**src/rtl/nibble_serial_adder.sv**
```systemverilog
// Wide-operand adder that drives an external combinational 4-bit adder one nibble per cycle, LSB first.
// Optional subtract support (sub port) is compiled in when NIBBLE_SUB_EN is defined.
module nibble_serial_adder #(
   parameter int NIBBLES = 4
) (
   input  logic                   clk,
   input  logic                   reset,
   input  logic                   start,
   input  logic [4*NIBBLES-1:0]   a,
   input  logic [4*NIBBLES-1:0]   b,
`ifdef NIBBLE_SUB_EN
   input  logic                   sub,
`endif
   output logic [3:0]             add_x,
   output logic [3:0]             add_y,
   output logic                   add_cin,
   input  logic [3:0]             add_out,
   input  logic                   add_cout,
   output logic                   busy,
   output logic                   done,
   output logic [4*NIBBLES-1:0]   sum,
   output logic                   carry,
   output logic                   overflow
);

   localparam int W  = 4 * NIBBLES;
   localparam int IW = $clog2(NIBBLES) + 1;
   localparam logic [IW-1:0] LAST = IW'(NIBBLES - 1);

   typedef enum logic [1:0] {IDLE, ADD, DONE} state_t;

   state_t          state_q, state_d;
   logic [W-1:0]    sa_q, sa_d, sb_q, sb_d, res_q, res_d, sum_q, sum_d;
   logic [IW-1:0]   idx_q, idx_d;
   logic            cry_q, cry_d, amsb_q, amsb_d, bmsb_q, bmsb_d;
   logic            carry_q, carry_d, ovf_q, ovf_d;
   logic            sub_req, sub_act;
   logic            accept;

   assign accept = (state_q == IDLE) && start;

`ifdef NIBBLE_SUB_EN
   logic sub_q, sub_d;
   assign sub_req = sub;
   assign sub_act = sub_q;
   assign sub_d   = accept ? sub : sub_q;
   always_ff @(posedge clk) begin
      if (reset) sub_q <= 1'b0;
      else       sub_q <= sub_d;
   end
`else
   assign sub_req = 1'b0;
   assign sub_act = 1'b0;
`endif

   always_ff @(posedge clk) begin
      if (reset) begin
         state_q <= IDLE;
         sa_q    <= '0;
         sb_q    <= '0;
         res_q   <= '0;
         sum_q   <= '0;
         idx_q   <= '0;
         cry_q   <= 1'b0;
         amsb_q  <= 1'b0;
         bmsb_q  <= 1'b0;
         carry_q <= 1'b0;
         ovf_q   <= 1'b0;
      end else begin
         state_q <= state_d;
         sa_q    <= sa_d;
         sb_q    <= sb_d;
         res_q   <= res_d;
         sum_q   <= sum_d;
         idx_q   <= idx_d;
         cry_q   <= cry_d;
         amsb_q  <= amsb_d;
         bmsb_q  <= bmsb_d;
         carry_q <= carry_d;
         ovf_q   <= ovf_d;
      end
   end

   always_comb begin
      state_d = state_q;
      sa_d    = sa_q;
      sb_d    = sb_q;
      res_d   = res_q;
      sum_d   = sum_q;
      idx_d   = idx_q;
      cry_d   = cry_q;
      amsb_d  = amsb_q;
      bmsb_d  = bmsb_q;
      carry_d = carry_q;
      ovf_d   = ovf_q;
      add_x   = 4'h0;
      add_y   = 4'h0;
      add_cin = 1'b0;
      case (state_q)
         IDLE: begin
            if (accept) begin
               sa_d    = a;
               sb_d    = b;
               res_d   = '0;
               cry_d   = sub_req;
               idx_d   = '0;
               amsb_d  = a[W-1];
               bmsb_d  = b[W-1] ^ sub_req;
               state_d = ADD;
            end
         end
         ADD: begin
            add_x   = sa_q[3:0];
            add_y   = sb_q[3:0] ^ {4{sub_act}};
            add_cin = cry_q;
            // Returned nibble enters at the top so the LSB nibble lands at bit 0 after NIBBLES shifts.
            res_d   = (res_q >> 4) | (W'(add_out) << (W - 4));
            sa_d    = sa_q >> 4;
            sb_d    = sb_q >> 4;
            cry_d   = add_cout;
            idx_d   = idx_q + 1'b1;
            if (idx_q == LAST) begin
               sum_d   = res_d;
               carry_d = add_cout;
               ovf_d   = (amsb_q == bmsb_q) && (add_out[3] != amsb_q);
               state_d = DONE;
            end
         end
         DONE:    state_d = IDLE;
         default: state_d = IDLE;
      endcase
   end

   assign busy     = (state_q != IDLE);
   assign done     = (state_q == DONE);
   assign sum      = sum_q;
   assign carry    = carry_q;
   assign overflow = ovf_q;

endmodule
```
**config.mk**
```make
export PLATFORM = ihp-sg13g2
export DESIGN_NAME = nibble_serial_adder
export DESIGN_NICKNAME = d
export VERILOG_FILES = /design/src/rtl/nibble_serial_adder.sv
export SDC_FILE = /design/constraint.sdc
export NUM_CORES = 1
export LEC_CHECK = 0
export ABC_AREA = 1
export BUFFER_PORTS_ARGS = -buffer_cell sg13g2_buf_2
export CAP_MARGIN = 20
export CORE_ASPECT_RATIO = 1.1
export CORE_MARGIN = 20
export CORE_UTILIZATION = 50
export CTS_CLUSTER_SIZE = 8
export DETAILED_ROUTE_END_ITERATION = 10
export PLACE_DENSITY = 0.82
export SYNTH_ARGS = -nofsm -noshare
export SYNTH_HDL_FRONTEND = slang
export SYNTH_SLANG_ARGS = --single-unit
```
**constraint.sdc**
```tcl
create_clock -name clk -period 2.5 [get_ports clk]
set_input_delay 0.125 -clock clk [delete_from_list [all_inputs] [get_ports clk]]
set_output_delay 0.125 -clock clk [all_outputs]
set_load 0.05 [all_outputs]
```
# After elaboration in Yosys (flattened, before gate mapping)

Cells that the tools add are included.

Add/subtract/negate cells: 1
Reduce and logical (&&, ||, !) cells: 9
Bitwise operators: 1
Muxes and demuxes: 16
Equal/unequal tests: 7

Operators with widths:

| operator              | number |
|---|---|
| $pmux W16 S2          | 3 |
| $mux W16              | 3 |
| $or A12 B16 Y16       | 1 |
| $mux W4               | 2 |
| $reduce_and A2 Y1     | 4 |
| $pmux W3 S2           | 1 |
| $mux W2               | 2 |
| $ne A2 B2 Y1 const B  | 2 |
| $pmux W2 S2           | 1 |
| $reduce_bool A2 Y1    | 2 |
| $add A3 B1 Y3 const B | 1 |
| $eq A3 B2 Y1 const B  | 1 |
| $mux W3               | 1 |
| $eq A2 B1 Y1 const B  | 1 |
| $eq A2 B2 Y1 const B  | 1 |
| $logic_and A1 B1 Y1   | 2 |
| $logic_not A2 Y1      | 1 |
| $mux W1               | 2 |
| $pmux W1 S2           | 1 |
| $eq A1 B1 Y1          | 1 |
| $ne A1 B1 Y1          | 1 |

Input bits: 40
Flip-flop bits (word level): 74
Logic and storage cells: 45

# Longest topological paths before layout

Gate-level depths: netlist of run 1.

Depth in word-level cells: 4
Gate-level depth with buffers: 8
Gate-level depth less buffers: 6

# Worst setup path after synthesis of run 1

Ideal clock, no wire load.

Path kind: flip-flop to output port
Start: register state_q[0]
End: output port add_cin
Data required time: 2.375 ns
Arrival: 0.867 ns
Path slack: 1.508 ns
Cell stages (with the launch flop): 5
Path through: dfrbpq_1 buf_8 nand2_1 buf_1 nor2b_1

Word-level cells in the longest chain between the ends: 2

RTL lines:

| item                   | RTL line | source |
|---|---|---|
| start, declared        | 32       | `state_t state_q, state_d;` |
| start signal, assigned | 70       | `state_q <= state_d;` |
| $eq A2 B1 Y1           | 99       | `case (state_q)` |
| $mux W1                | 99       |  |
| end, declared          | 16       | `output logic add_cin,` |

No other way between the ends.

# Final worst setup path of run 1

Start: register state_q[0]
End: output port add_y[1]

Word-level cells in the longest chain between the ends: 2

RTL lines:

| item          | RTL line | source |
|---|---|---|
| $eq A2 B1 Y1  | 99       |  |
| $mux W4       | 99       |  |
| end, declared | 15       | `output logic [3:0] add_y,` |

No other way between the ends.

==> tab_implementation.tex, run 1 <==
\begin{tabular}{lr}
\hline
Metric & Value \\
\hline
\multicolumn{2}{l}{\textbf{Clock network}} \\
H-tree lvl count & 4 \\
Clk buf depth & 2 \\
Count of clock tree sinks & 70 \\
Clock slew seen by the registers of the worst setup and hold paths & $\sim$0.030 ns \\
Total setup buffers inserted after CTS & 0 \\
Count of cells resized by post-cts repair & 0 \\
Number of buffers created by CTS & 17 \\
CTS root buffer & sg13g2\_buf\_4 \\
CTS tree & done \\
Clock latency on the worst-skew pair & 0.34 ns \\
\multicolumn{2}{l}{\textbf{STA}} \\
Achievable frequency & around 680 MHz \\
Slack of the critical path & 1.038 ns \\
Finish-stage setup viols & 0 \\
Clock period minus final worst setup slack & approximately 1.5 ns \\
Slew margin rel. & 89.10\% \\
Worst hold margin & 0.04167 ns \\
Max-fanout violation count & 1 \\
Count of pins over their slew limit & 0 \\
Portion of the clock cycle consumed by the worst path in the final layout & around three fifths \\
Setup total negative slack & 0 ns \\
Largest clock skew in the final design & 0.007456 ns \\
Final hold viol count & 0 \\
Measured slew at the worst slew-check pin & roughly 0.27 ns \\
Setup repair after global routing missed its margin & false \\
\multicolumn{2}{l}{\textbf{Worst hold path}} \\
Worst hold-check path type & input pin to flop \\
\multicolumn{2}{l}{\textbf{Job}} \\
Count of maximum capacitance violations & 0 \\
\multicolumn{2}{l}{\textbf{Worst setup path}} \\
Slowest cell on crit path & sg13g2\_dfrbpq\_1 \\
Startpoint class of the critical path & flop \\
Critical Path Most Common Cell & sg13g2\_buf\_1 \\
Largest driver fanout on the critical path & 8 \\
R2R setup slack & 1.20 ns \\
Worst Path Arrival & roughly 1.3 ns \\
Critical path endpoint category & primary output \\
Critical Path, Cell by Cell & nand2\_1 > buf\_1 > buf\_1 > nor2b\_1 > buf\_2 \\
Kind of cell adding the most delay to the critical path & buffers and inverters \\
Critical path class & flop to primary output \\
Slowest stage delay, CP & 0.23 ns \\
Required time of the critical path & approximately 2.4 ns \\
Critical path buffers and inverters & 3 \\
\multicolumn{2}{l}{\textbf{Power and ir drop}} \\
Static Leak & $\sim$260 nW \\
Maximum ir drop on the vdd rail & 3.279 mV \\
Ratio of total power to cell area & 324.2 nW/um2 \\
\multicolumn{2}{l}{\textbf{Routing}} \\
ANT nets after route & 0 \\
Remaining DRCs & 0 \\
Final routed wirelength across all metal layers & 11970 um \\
DR iter-0 viols & roughly 130 \\
Wire length on Metal3 & between 5000 and 6000 um \\
Via count & 3029 \\
Total Metal4 wirelength after detailed routing & 163 um \\
Via density per instance & approximately 5.2 \\
Total iterations of the first detailed-routing run & 4 \\
Detailed-route wire length per cell & 20.39 um \\
Top metal layer carrying routed signals & Metal5 \\
DRT Metal2 WL & about 6700 um \\
\multicolumn{2}{l}{\textbf{Floorplan}} \\
Vertical die dimension & 155.6 um \\
Die extent in x & 145.1 um \\
Number of core rows & 29 \\
Boundary pin count & 69 \\
Num tapcells & 0 \\
Std-Cell Core Area & 11470 um2 \\
Effective utilization at floorplan & 52.96\% \\
Total Die Area & 22580 um2 \\
\multicolumn{2}{l}{\textbf{Logic synthesis}} \\
Average footprint of a synthesized cell & 15.15 um2 \\
Sequential-to-total area share from yosys stat & 56.46\% \\
Total standard cell area after synthesis & 6075 um2 \\
Seq cells post-synth & 70 \\
Total of warnings raised by yosys & 1 \\
Number of distinct standard cells referenced by the synthesized netlist & 19 \\
Synthesized instance count & 401 \\
\multicolumn{2}{l}{\textbf{Placed design}} \\
Worst-case setup slack after placement & 1.268 ns \\
Number of I/O port buffers & 68 \\
Instance count after placement with tap cells included & 546 \\
Gp weighted congestion & 0.5580 \\
HPWL after detailed placement & 9278 um \\
\multicolumn{2}{l}{\textbf{Final layout}} \\
Util after Layout & roughly 70\% \\
Growth of design area from synthesis to finish & 29.81\% \\
Net total in the final layout & roughly 620 \\
Non-Filler Instances & 587 \\
\# diodes & 0 \\
Layout cell share with drive strength beyond 1 & 15.33\% \\
Fill cell total of the finished layout & 597 \\
\multicolumn{2}{l}{\textbf{Outcome}} \\
Result of the run & complete, but fails checks \\
Failing checks & fanout limit \\
\multicolumn{2}{l}{\textbf{Global route}} \\
Total track usage & 7.572\% \\
Remaining Overflow, GRT & 0 \\
Global-route wire length before repair & 19340 um \\
Pin count of the biggest net entering global routing & 17 \\
Antenna violations before repair & 0 \\
Vias in the first global route & 3149 \\
\hline
\end{tabular}
-- repair_timing --
item,CTS,global route
hold buffers,14,0
endpoints found under the setup margin,0,0
hold endpoints to repair,19,0
-- through the flow --
stage | power (mW) | instance area [um2]
3_5_place_dp | 1.751 | 7210
4_1_cts | 2.568 | 7885
6_report | 2.556 | 7885
2_1_floorplan | 1.696 | 6575
5_1_grt | 2.638 | 7885
3_3_place_gp | 1.747 | 7210
-- Yosys cell counts --
| cell type | count | share of area [%] |
|---|---|---|
| sg13g2_a21oi_1 | 24 | 3.6 |
| sg13g2_a22oi_1 | 13 | 2.3 |
| sg13g2_buf_1 | 19 | 2.3 |
| sg13g2_buf_2 | 4 | 0.60 |
| sg13g2_buf_8 | 2 | 0.78 |
| sg13g2_dfrbpq_1 | 70 | 56 |
| sg13g2_inv_1 | 10 | 0.90 |
| sg13g2_inv_2 | 2 | 0.24 |
| sg13g2_nand2_1 | 131 | 16 |
| sg13g2_nand2_2 | 1 | 0.18 |
| sg13g2_nand2b_1 | 6 | 0.90 |
| sg13g2_nand3_1 | 39 | 5.8 |
| sg13g2_nand4_1 | 1 | 0.18 |
| sg13g2_nor2_1 | 57 | 6.8 |
| sg13g2_nor2_2 | 2 | 0.36 |
| sg13g2_nor2b_1 | 15 | 2.2 |
| sg13g2_nor3_1 | 2 | 0.30 |
| sg13g2_o21ai_1 | 2 | 0.30 |
| sg13g2_tiehi | 1 | 0.12 |
-- worst reg2reg max path, delay by kind of cell (launching register included) --
family / cells / stage delay (ns)
buffers and inverters: 3 / 0.39
AND/OR/NAND/NOR: 5 / 0.56
flip-flops: 1 / 0.23
-- cells by family (layout without fill, tap and decap cells) --
kind of cell           Yosys count  count (layout)  share of synthesized area (%)
DFF                             70              70                          56.46
buffers and inverters           37             154                          4.779
and+or+nand+nor                254             254                          32.44
AOI/OAI and AO/OA               39              39                          6.205
other                            1              70                         0.1195
-- path summary, 6_finish.rpt --
kind	from	to	cells past startpoint
worst min-delay path	b[6]	sb_q[6]$_SDFFE_PP0P_	5
worst max-delay path	state_q[0]$_SDFFE_PP0P_	add_y[1]	5
worst min register to register	sum[9]$_SDFFE_PP0P_	sum[9]$_SDFFE_PP0P_	2
worst max register to register	state_q[0]$_SDFFE_PP0P_	sum[14]$_SDFFE_PP0P_	8
-- state kept, by name, indices dropped and copies added, names as in the netlist --
name	flops
amsb_q	1
bmsb_q	1
carry	1
cry_q	1
idx_q	3
overflow	1
res_q	12
sa_q	16
sb_q	16
state_q	2
sum	16
-- power breakdown --
| part | switching, mW | total (mW) | internal (mW) |
|---|---|---|---|
| Combinational | 0.106 | 0.175 | 0.0691 |
| Clock | 0.310 | 0.804 | 0.494 |
| Sequential | 0.0142 | 1.58 | 1.56 |
| Total | 0.430 | 2.56 | 2.13 |
-- layer usage --
metal	up-vias	track usage, %
Metal3	52	11.42
Metal5	-	0
Metal4	2	0
Metal1	1636	-
Metal2	1339	20.00
-- cell type report --
| cell class | instances | area, um2 | area share, % |
|---|---|---|---|
| tie cells | 70 | 508.0 | 6.443 |
| inverters | 12 | 68.95 | 0.8744 |
| multi-input cells | 293 | 2348 | 29.77 |
| repair buffers | 115 | 1085 | 13.76 |
| clock inverters | 10 | 54.43 | 0.6903 |
| flip-flops and latches | 70 | 3429 | 43.49 |
| clock buffers | 17 | 391.9 | 4.970 |
-- cells in the final DEF, fill, tap and decap left out, drive strengths merged, types with 13 or more instances in the layout --
| cell type | count |
|---|---|
| tiehi | 70 |
| nor2 | 59 |
| dfrbpq | 70 |
| a21oi | 24 |
| a22oi | 13 |
| dlygate4sd3 | 14 |
| buf | 118 |
| inv | 22 |
| nand3 | 39 |
| nand2 | 132 |
| nor2b | 15 |
(Power assumes the default switching activity.)
==> inputs of run 2 (changes only) <==
- PLACE_DENSITY: 0.82 -> 0.85
- clock period: 2.5 -> 1.2 ns (I/O delays scaled with it)
==> run 2 against run 1 <==
  * The flow still finishes with violations (fanout limit)
  * Hold slack got worse by 0.028 ns
  * Clock power increased by 110%
  * Wire length increased by 3.9%
  * Register-to-register slack got worse by 1.1 ns
  * Power increased by 110%
  * Final cell count increased by 4.3%
  * Via count increased by 4.8%
  * Worst setup slack got worse by 1.0 ns
  * Non-clock buffer count increased by 25
  * Cell area increased by 6.3%
  * Critical path depth unchanged
  * Sequential power increased by 110%
  * Largest power group unchanged
==> tab_implementation.tex, run 2 (synthesized netlist as in run 1, its figures left out) <==
\begin{tabular}{lr}
\hline
Metric & Value \\
\hline
\multicolumn{2}{l}{\textbf{Outcome}} \\
Result of the run & complete, but fails checks (unchanged) \\
Failing checks & fanout limit (unchanged) \\
\multicolumn{2}{l}{\textbf{Worst setup path}} \\
Critical path class & flop to primary output (unchanged) \\
Kind of cell adding the most delay to the critical path & buffers and inverters (unchanged) \\
Slowest stage delay, CP & 0.22 ns (was 0.23 ns) \\
Worst Path Arrival & 1.10 ns (was 1.34 ns) \\
Critical Path Most Common Cell & sg13g2\_buf\_4 (was sg13g2\_buf\_1) \\
Startpoint class of the critical path & flop (unchanged) \\
Critical path endpoint category & primary output (unchanged) \\
R2R setup slack & 0.13 ns (was 1.20 ns) \\
Required time of the critical path & 1.14 ns (was 2.38 ns) \\
Slowest cell on crit path & sg13g2\_dfrbpq\_1 (unchanged) \\
Critical Path, Cell by Cell & nand2\_1 > buf\_4 > buf\_2 > nor2\_1 > buf\_4 (was nand2\_1 > buf\_1 > buf\_1 > nor2b\_1 > buf\_2) \\
Largest driver fanout on the critical path & 7 (was 8) \\
Critical path buffers and inverters & 3 (unchanged) \\
\multicolumn{2}{l}{\textbf{Routing}} \\
Total iterations of the first detailed-routing run & 4 (unchanged) \\
Detailed-route wire length per cell & 20.32 um (was 20.39 um) \\
ANT nets after route & 0 (unchanged) \\
Via density per instance & 5.185 (was 5.160) \\
Remaining DRCs & 0 (unchanged) \\
Via count & 3173 (was 3029) \\
DR iter-0 viols & 197 (was 131) \\
Final routed wirelength across all metal layers & 12440 um (was 11970 um) \\
\multicolumn{2}{l}{\textbf{STA}} \\
Final hold viol count & 0 (unchanged) \\
Count of pins over their slew limit & 0 (unchanged) \\
Achievable frequency & 859.7 MHz \\
Setup repair after global routing missed its margin & true (was false) \\
Clock period minus final worst setup slack & 1.163 ns \\
Worst hold margin & 0.01373 ns (was 0.04167 ns) \\
Max-fanout violation count & 1 (unchanged) \\
Finish-stage setup viols & 0 (unchanged) \\
Portion of the clock cycle consumed by the worst path in the final layout & between 90 and 100\% \\
Setup total negative slack & 0 ns (unchanged) \\
Slew margin rel. & 92.12\% (was 89.10\%) \\
Largest clock skew in the final design & 0.004506 ns (was 0.007456 ns) \\
Measured slew at the worst slew-check pin & 0.1976 ns (was 0.2734 ns) \\
\multicolumn{2}{l}{\textbf{Final layout}} \\
Fill cell total of the finished layout & 508 (was 597) \\
Most used cells in the layout excluding fill and tap cells & sg13g2\_nand2\_1, sg13g2\_buf\_2, sg13g2\_tiehi (was sg13g2\_nand2\_1, sg13g2\_dfrbpq\_1, sg13g2\_tiehi) \\
Most frequent standard cell in the layout excluding fill and tap cells & sg13g2\_nand2\_1 (unchanged) \\
Growth of design area from synthesis to finish & 37.93\% (was 29.81\%) \\
\# diodes & 0 (unchanged) \\
Net total in the final layout & 644 (was 619) \\
Non-Filler Instances & 612 (was 587) \\
Util after Layout & 73.05\% (was 68.74\%) \\
Post-route standard cell area excluding fillers & 8379 um2 (was 7885 um2) \\
Layout cell share with drive strength beyond 1 & 17.65\% (was 15.33\%) \\
\multicolumn{2}{l}{\textbf{Power and ir drop}} \\
Maximum ir drop on the vdd rail & 6.890 mV (was 3.279 mV) \\
Ratio of total power to cell area & 644.9 nW/um2 (was 324.2 nW/um2) \\
Static Leak & 252.5 nW (was 260.3 nW) \\
\multicolumn{2}{l}{\textbf{Clock network}} \\
Total setup buffers inserted after CTS & 0 (unchanged) \\
Clk buf depth & 2 (unchanged) \\
Clock latency on the worst-skew pair & 0.33 ns (was 0.34 ns) \\
CTS root buffer & sg13g2\_buf\_4 (unchanged) \\
Count of clock tree sinks & 70 (unchanged) \\
CTS tree & done (unchanged) \\
H-tree lvl count & 4 (unchanged) \\
Clock slew seen by the registers of the worst setup and hold paths & 0.03 ns (about the same) \\
Number of buffers created by CTS & 17 (unchanged) \\
\multicolumn{2}{l}{\textbf{Floorplan}} \\
Boundary pin count & 69 (unchanged) \\
Std-Cell Core Area & 11470 um2 (unchanged) \\
Num tapcells & 0 (unchanged) \\
Vertical die dimension & 155.6 um (unchanged) \\
Die extent in x & 145.1 um (unchanged) \\
Number of core rows & 29 (unchanged) \\
Effective utilization at floorplan & 52.96\% (unchanged) \\
Total Die Area & 22580 um2 (unchanged) \\
\multicolumn{2}{l}{\textbf{Global route}} \\
Total track usage & 7.768\% (was 7.572\%) \\
Remaining Overflow, GRT & 0 (unchanged) \\
Vias in the first global route & 3236 (was 3149) \\
Global-route wire length before repair & 20010 um (was 19340 um) \\
Pin count of the biggest net entering global routing & 17 (unchanged) \\
Antenna violations before repair & 0 (unchanged) \\
\multicolumn{2}{l}{\textbf{Job}} \\
Count of maximum capacitance violations & 0 (unchanged) \\
\multicolumn{2}{l}{\textbf{Placed design}} \\
HPWL after detailed placement & 8978 um (was 9278 um) \\
Instance count after placement with tap cells included & 551 (was 546) \\
Gp weighted congestion & 0.5521 (was 0.5580) \\
Total cell area at the placement stage & 7252 um2 (was 7210 um2) \\
Number of I/O port buffers & 68 (unchanged) \\
\multicolumn{2}{l}{\textbf{Worst hold path}} \\
Worst hold-check path type & input pin to flop (unchanged) \\
\hline
\end{tabular}
[run 2: cell type report]
type | count | area, um2 | share of cell area [%]
Clock buffer | 17 | 391.9 | 4.677
Clock inverter | 10 | 54.43 | 0.6496
Inverter | 12 | 68.95 | 0.8229
Multi-Input combinational cell | 293 | 2366 | 28.24
Sequential cell | 70 | 3431 | 40.95
Tie cell | 70 | 508.0 | 6.063
Timing Repair Buffer | 140 | 1559 | 18.60
[run 2: repair_timing]
| item | in CTS | in global routing |
|---|---|---|
| endpoints found under the setup margin | 7 | 9 |
| gates resized for setup | 8 | 20 |
| gates cloned | 0 | 0 |
| hold buffers | 34 | 0 |
| hold endpoints to repair | 43 | 0 |
[run 2: worst register-to-register path, stage delays in order, from the launching register on]
cell             delay (ns)
sg13g2_dfrbpq_1        0.21
sg13g2_o21ai_1         0.16
sg13g2_buf_1           0.19
sg13g2_buf_2           0.17
sg13g2_nand2_1         0.09
sg13g2_a21oi_1         0.12
[run 2: where the power goes]
group          internal, mW  switching, mW  total (mW)
logic                 0.196          0.235       0.431
registers              3.26         0.0303        3.29
clock network          1.03          0.657        1.69
[run 2: worst paths after layout]
path / from / end / cells past startpoint
worst min register to register: sum[13]$_SDFFE_PP0P_ / sum[13]$_SDFFE_PP0P_ / 2
worst min-delay path: a[3] / sa_q[3]$_SDFFE_PP0P_ / 5
worst max register to register: state_q[0]$_SDFFE_PP0P_ / sb_q[6]$_SDFFE_PP0P_ / 5
worst max-delay path: state_q[0]$_SDFFE_PP0P_ / add_x[3] / 5
[run 2: metrics by stage]
| stage | power [mW] | setup WS, ns |
|---|---|---|
| global route | 5.569 | -0.02927 |
| global placement | 3.641 | 0.1582 |
| floorplan | 3.533 | 0.2726 |
| CTS | 5.412 | 0.002162 |
| finish | 5.404 | 0.03678 |
| detailed placement | 3.653 | 0.1313 |
[run 2: layer usage]
metal	vias to the layer above	share of wire [%]	track usage (%)	routed length, um
Metal3	79	42	11.60	5224
Metal1	1683	-	-	-
Metal5	-	0	0	0
Metal2	1411	55	20.58	6809
Metal4	0	3.2	0.08333	401
==> inputs of run 3 (changes only) <==
- ABC_AREA: 1 -> unset
- PLACE_DENSITY: 0.85 -> 0.84
==> run 3 against run 2 <==
  * The flow still finishes with violations (fanout limit)
  * Hold slack better by 0.0084 ns
  * Global-route usage decreased by 0.16 points
  * Critical endpoint is now done
  * Largest cell class unchanged
  * Register-to-register slack worse by 0.02 ns
  * Utilization decreased by 3.4 points
  * Die area rose by 4.9%
  * Synthesized cell count shrank 7.2%
  * Clock skew down 0.0013 ns
  * Count of clock-buffer cells in the layout unchanged
  * Clock power is essentially flat
  * Flip-flop and latch count unchanged
  * First-iteration DRC count shrank 43%
  * Non-clock buffer count is 1 lower
==> tab_implementation.tex, run 3 <==
\begin{tabular}{lr}
\hline
Metric & Value \\
\hline
\multicolumn{2}{l}{\textbf{Outcome}} \\
Result of the run & complete, but fails checks (unchanged) \\
Failing checks & fanout limit (unchanged) \\
\multicolumn{2}{l}{\textbf{Logic synthesis}} \\
Top cells by instance count after synthesis & sg13g2\_dfrbpq\_1, sg13g2\_nor2b\_1, sg13g2\_o21ai\_1 (was sg13g2\_nand2\_1, sg13g2\_dfrbpq\_1, sg13g2\_nor2\_1) \\
Area leader, netlist & sg13g2\_dfrbpq\_1 (unchanged) \\
Total of warnings raised by yosys & 1 (unchanged) \\
Seq cells post-synth & 70 (unchanged) \\
Sequential-to-total area share from yosys stat & 52.91\% (was 56.46\%) \\
Synthesized instance count & 372 (was 401) \\
Average footprint of a synthesized cell & 17.42 um2 (was 15.15 um2) \\
Total standard cell area after synthesis & 6481 um2 (was 6075 um2) \\
Most common cell in the synthesized netlist & sg13g2\_dfrbpq\_1 (was sg13g2\_nand2\_1) \\
Portion of synthesized cell area occupied by the leading cell type & 52.91\% (was 56.46\%) \\
Leading cell types by total area after synthesis & sg13g2\_dfrbpq\_1, sg13g2\_nor2b\_1, sg13g2\_mux2\_1 (was sg13g2\_dfrbpq\_1, sg13g2\_nand2\_1, sg13g2\_nor2\_1) \\
Number of distinct standard cells referenced by the synthesized netlist & 27 (was 19) \\
Synth Flop Type & sg13g2\_dfrbpq\_1 (unchanged) \\
\multicolumn{2}{l}{\textbf{STA}} \\
Setup repair after global routing missed its margin & false (was true) \\
Slack of the critical path & 0.05963 ns (was 0.03678 ns) \\
Count of pins over their slew limit & 0 (unchanged) \\
Setup total negative slack & 0 ns (unchanged) \\
Clock period minus final worst setup slack & 1.140 ns (was 1.163 ns) \\
Largest clock skew in the final design & 0.003186 ns (was 0.004506 ns) \\
Slew margin rel. & 92.21\% (was 92.12\%) \\
Final hold viol count & 0 (unchanged) \\
Measured slew at the worst slew-check pin & 0.1953 ns (was 0.1976 ns) \\
Finish-stage setup viols & 0 (unchanged) \\
Max-fanout violation count & 1 (unchanged) \\
Achievable frequency & 876.9 MHz (was 859.7 MHz) \\
Portion of the clock cycle consumed by the worst path in the final layout & 95.03\% (was 96.94\%) \\
\multicolumn{2}{l}{\textbf{Worst setup path}} \\
Startpoint class of the critical path & flop (unchanged) \\
Critical path buffers and inverters & 4 (was 3) \\
Largest driver fanout on the critical path & 8 (was 7) \\
Critical path class & flop to primary output (unchanged) \\
Critical Path, Cell by Cell & inv\_1 > buf\_2 > buf\_4 > nor2\_1 > buf\_4 (was nand2\_1 > buf\_4 > buf\_2 > nor2\_1 > buf\_4) \\
Length in cells of the worst reg-to-reg path & 5 (unchanged) \\
Slowest stage delay, CP & 0.23 ns (was 0.22 ns) \\
Number of cells on the critical path & 5 (unchanged) \\
Required time of the critical path & 1.14 ns (about the same) \\
Worst Path Arrival & 1.08 ns (was 1.10 ns) \\
Slowest cell on crit path & sg13g2\_dfrbpq\_2 (was sg13g2\_dfrbpq\_1) \\
Critical path startpoint & state\_q[1]\$\_SDFFE\_PP0P\_ (was state\_q[0]\$\_SDFFE\_PP0P\_) \\
Kind of cell adding the most delay to the critical path & buffers and inverters (unchanged) \\
FF-to-FF End & sum[12]\$\_SDFFE\_PP0P\_ (was sb\_q[6]\$\_SDFFE\_PP0P\_) \\
Reg-to-reg startpoint & idx\_q[0]\$\_SDFFE\_PP0P\_ (was state\_q[0]\$\_SDFFE\_PP0P\_) \\
Critical path endpoint category & primary output (unchanged) \\
Critical path capture point & done (was add\_x[3]) \\
R2R setup slack & 0.11 ns (was 0.13 ns) \\
Critical Path Most Common Cell & sg13g2\_buf\_4 (unchanged) \\
\multicolumn{2}{l}{\textbf{Global route}} \\
Antenna violations before repair & 0 (unchanged) \\
Global-route wire length before repair & 20430 um (was 20010 um) \\
Total track usage & 7.607\% (was 7.768\%) \\
Vias in the first global route & 3179 (was 3236) \\
Pin count of the biggest net entering global routing & 17 (unchanged) \\
Remaining Overflow, GRT & 0 (unchanged) \\
\multicolumn{2}{l}{\textbf{Placed design}} \\
Instance count after placement with tap cells included & 531 (was 551) \\
Gp weighted congestion & 0.4996 (was 0.5521) \\
Number of I/O port buffers & 68 (unchanged) \\
HPWL after detailed placement & 9744 um (was 8978 um) \\
Total cell area at the placement stage & 7766 um2 (was 7252 um2) \\
Worst-case setup slack after placement & 0.06247 ns (was 0.1313 ns) \\
\multicolumn{2}{l}{\textbf{Final layout}} \\
Post-route standard cell area excluding fillers & 8524 um2 (was 8379 um2) \\
Most used cells in the layout excluding fill and tap cells & sg13g2\_buf\_2, sg13g2\_tiehi, sg13g2\_dfrbpq\_1 (was sg13g2\_nand2\_1, sg13g2\_buf\_2, sg13g2\_tiehi) \\
Layout cell share with drive strength beyond 1 & 19.58\% (was 17.65\%) \\
Fill cell total of the finished layout & 550 (was 508) \\
Net total in the final layout & 609 (was 644) \\
Most frequent standard cell in the layout excluding fill and tap cells & sg13g2\_buf\_2 (was sg13g2\_nand2\_1) \\
\# diodes & 0 (unchanged) \\
Non-Filler Instances & 577 (was 612) \\
Growth of design area from synthesis to finish & 31.52\% (was 37.93\%) \\
\multicolumn{2}{l}{\textbf{Floorplan}} \\
Num tapcells & 0 (unchanged) \\
Effective utilization at floorplan & 52.92\% (was 52.96\%) \\
Number of core rows & 30 (was 29) \\
Total Die Area & 23680 um2 (was 22580 um2) \\
Vertical die dimension & 159.4 um (was 155.6 um) \\
Boundary pin count & 69 (unchanged) \\
Std-Cell Core Area & 12250 um2 (was 11470 um2) \\
Die extent in x & 148.6 um (was 145.1 um) \\
\multicolumn{2}{l}{\textbf{Job}} \\
Count of maximum capacitance violations & 0 (unchanged) \\
\multicolumn{2}{l}{\textbf{Clock network}} \\
CTS root buffer & sg13g2\_buf\_4 (unchanged) \\
Clock latency on the worst-skew pair & 0.33 ns (about the same) \\
Clock slew seen by the registers of the worst setup and hold paths & 0.03 ns (about the same) \\
H-tree lvl count & 4 (unchanged) \\
Count of clock tree sinks & 70 (unchanged) \\
CTS tree & done (unchanged) \\
Number of buffers created by CTS & 17 (unchanged) \\
Clk buf depth & 2 (unchanged) \\
\multicolumn{2}{l}{\textbf{Routing}} \\
Detailed-route wire length per cell & 22.20 um (was 20.32 um) \\
Total Metal4 wirelength after detailed routing & 429 um (was 401 um) \\
ANT nets after route & 0 (unchanged) \\
Total iterations of the first detailed-routing run & 4 (unchanged) \\
DR iter-0 viols & 113 (was 197) \\
Remaining DRCs & 0 (unchanged) \\
Via count & 3130 (was 3173) \\
Wire length on Metal3 & 5115 um (was 5224 um) \\
Via density per instance & 5.425 (was 5.185) \\
Final routed wirelength across all metal layers & 12810 um (was 12440 um) \\
DRT Metal2 WL & 7247 um (was 6809 um) \\
\multicolumn{2}{l}{\textbf{Worst hold path}} \\
Worst hold-check path type & input pin to flop (unchanged) \\
Cell depth of the worst min-delay path & 4 (was 5) \\
\multicolumn{2}{l}{\textbf{Power and ir drop}} \\
Maximum ir drop on the vdd rail & 10.04 mV (was 6.890 mV) \\
Static Leak & 291.8 nW (was 252.5 nW) \\
Overall Power & 5.432 mW (was 5.404 mW) \\
Ratio of total power to cell area & 637.2 nW/um2 (was 644.9 nW/um2) \\
\hline
\end{tabular}
-- run 3: through the flow --
| stage | hold WS, ns | utilization, % |
|---|---|---|
| floorplan | 0.1658 | - |
| global placement | 0.2396 | 63.41 |
| detailed placement | 0.2430 | 63.41 |
| CTS | 0.007962 | 69.05 |
| global route | 0.009622 | 69.60 |
| finish | 0.02216 | 69.60 |
-- run 3: routing by layer --
metal   part of all wire, %  global-route usage, %  vias up
Metal5                 0.16                      0        -
Metal4                  3.3                 0.2680        4
Metal3                   40                  10.58       57
Metal2                   57                  20.74     1414
Metal1                    -                      -     1655
-- run 3: how the worst min path moves through the flow --
| stage | start | to | slack (ns) |
|---|---|---|---|
| finish | a[0] | sa_q[0]$_SDFFE_PP0P_ | 0.02 |
| global route | a[3] | sa_q[3]$_SDFFE_PP0P_ | 0.01 |
| CTS | a[3] | sa_q[3]$_SDFFE_PP0P_ | 0.008 |
| detailed placement | add_out[2] | res_q[14]$_SDFFE_PP0P_ | 0.24 |
| global placement | add_out[0] | res_q[12]$_SDFFE_PP0P_ | 0.24 |
| floorplan | add_cout | cry_q$_SDFFE_PP0P_ | 0.17 |
-- run 3: cell families after synthesis --
family                 share of synthesized area, %
AND/OR/NAND/NOR                               16.01
AO/OA/AOI/OAI                                 14.53
flip-flops                                    52.91
buffers and inverters                         6.719
multiplexers                                  9.715
other                                        0.1120
-- run 3: timing repair --
item	in CTS	in global routing
endpoints found under the setup margin	10	10
gates resized for setup	5	8
gates cloned	0	0
endpoints found under the hold margin	17	0
hold buffers	14	0
pin swaps	0	1
setup buffers	1	4
-- run 3: cell type report --
type / instances / area, um2 / area share, %
Inverter: 31 / 170.6 / 2.001
Sequential cell: 70 / 3433 / 40.27
Multi-Input combinational cell: 240 / 2609 / 30.61
Clock buffer: 17 / 391.9 / 4.598
Tie cell: 70 / 508.0 / 5.960
Clock inverter: 10 / 54.43 / 0.6386
Timing Repair Buffer: 139 / 1357 / 15.92
-- run 3: report_power, final --
part / switching [mW] / internal, mW
Clock: 0.650 / 1.03
Sequential: 0.0252 / 3.27
Combinational: 0.246 / 0.210
Total: 0.921 / 4.51
-- run 3: worst register-to-register path, delay by kind of cell (launching register included) --
kind                   cells  stage delay, ns
multiplexers               1            0.19
AND/OR/NAND/NOR            2            0.33
buffers and inverters      2            0.22
flip-flops                 1            0.23
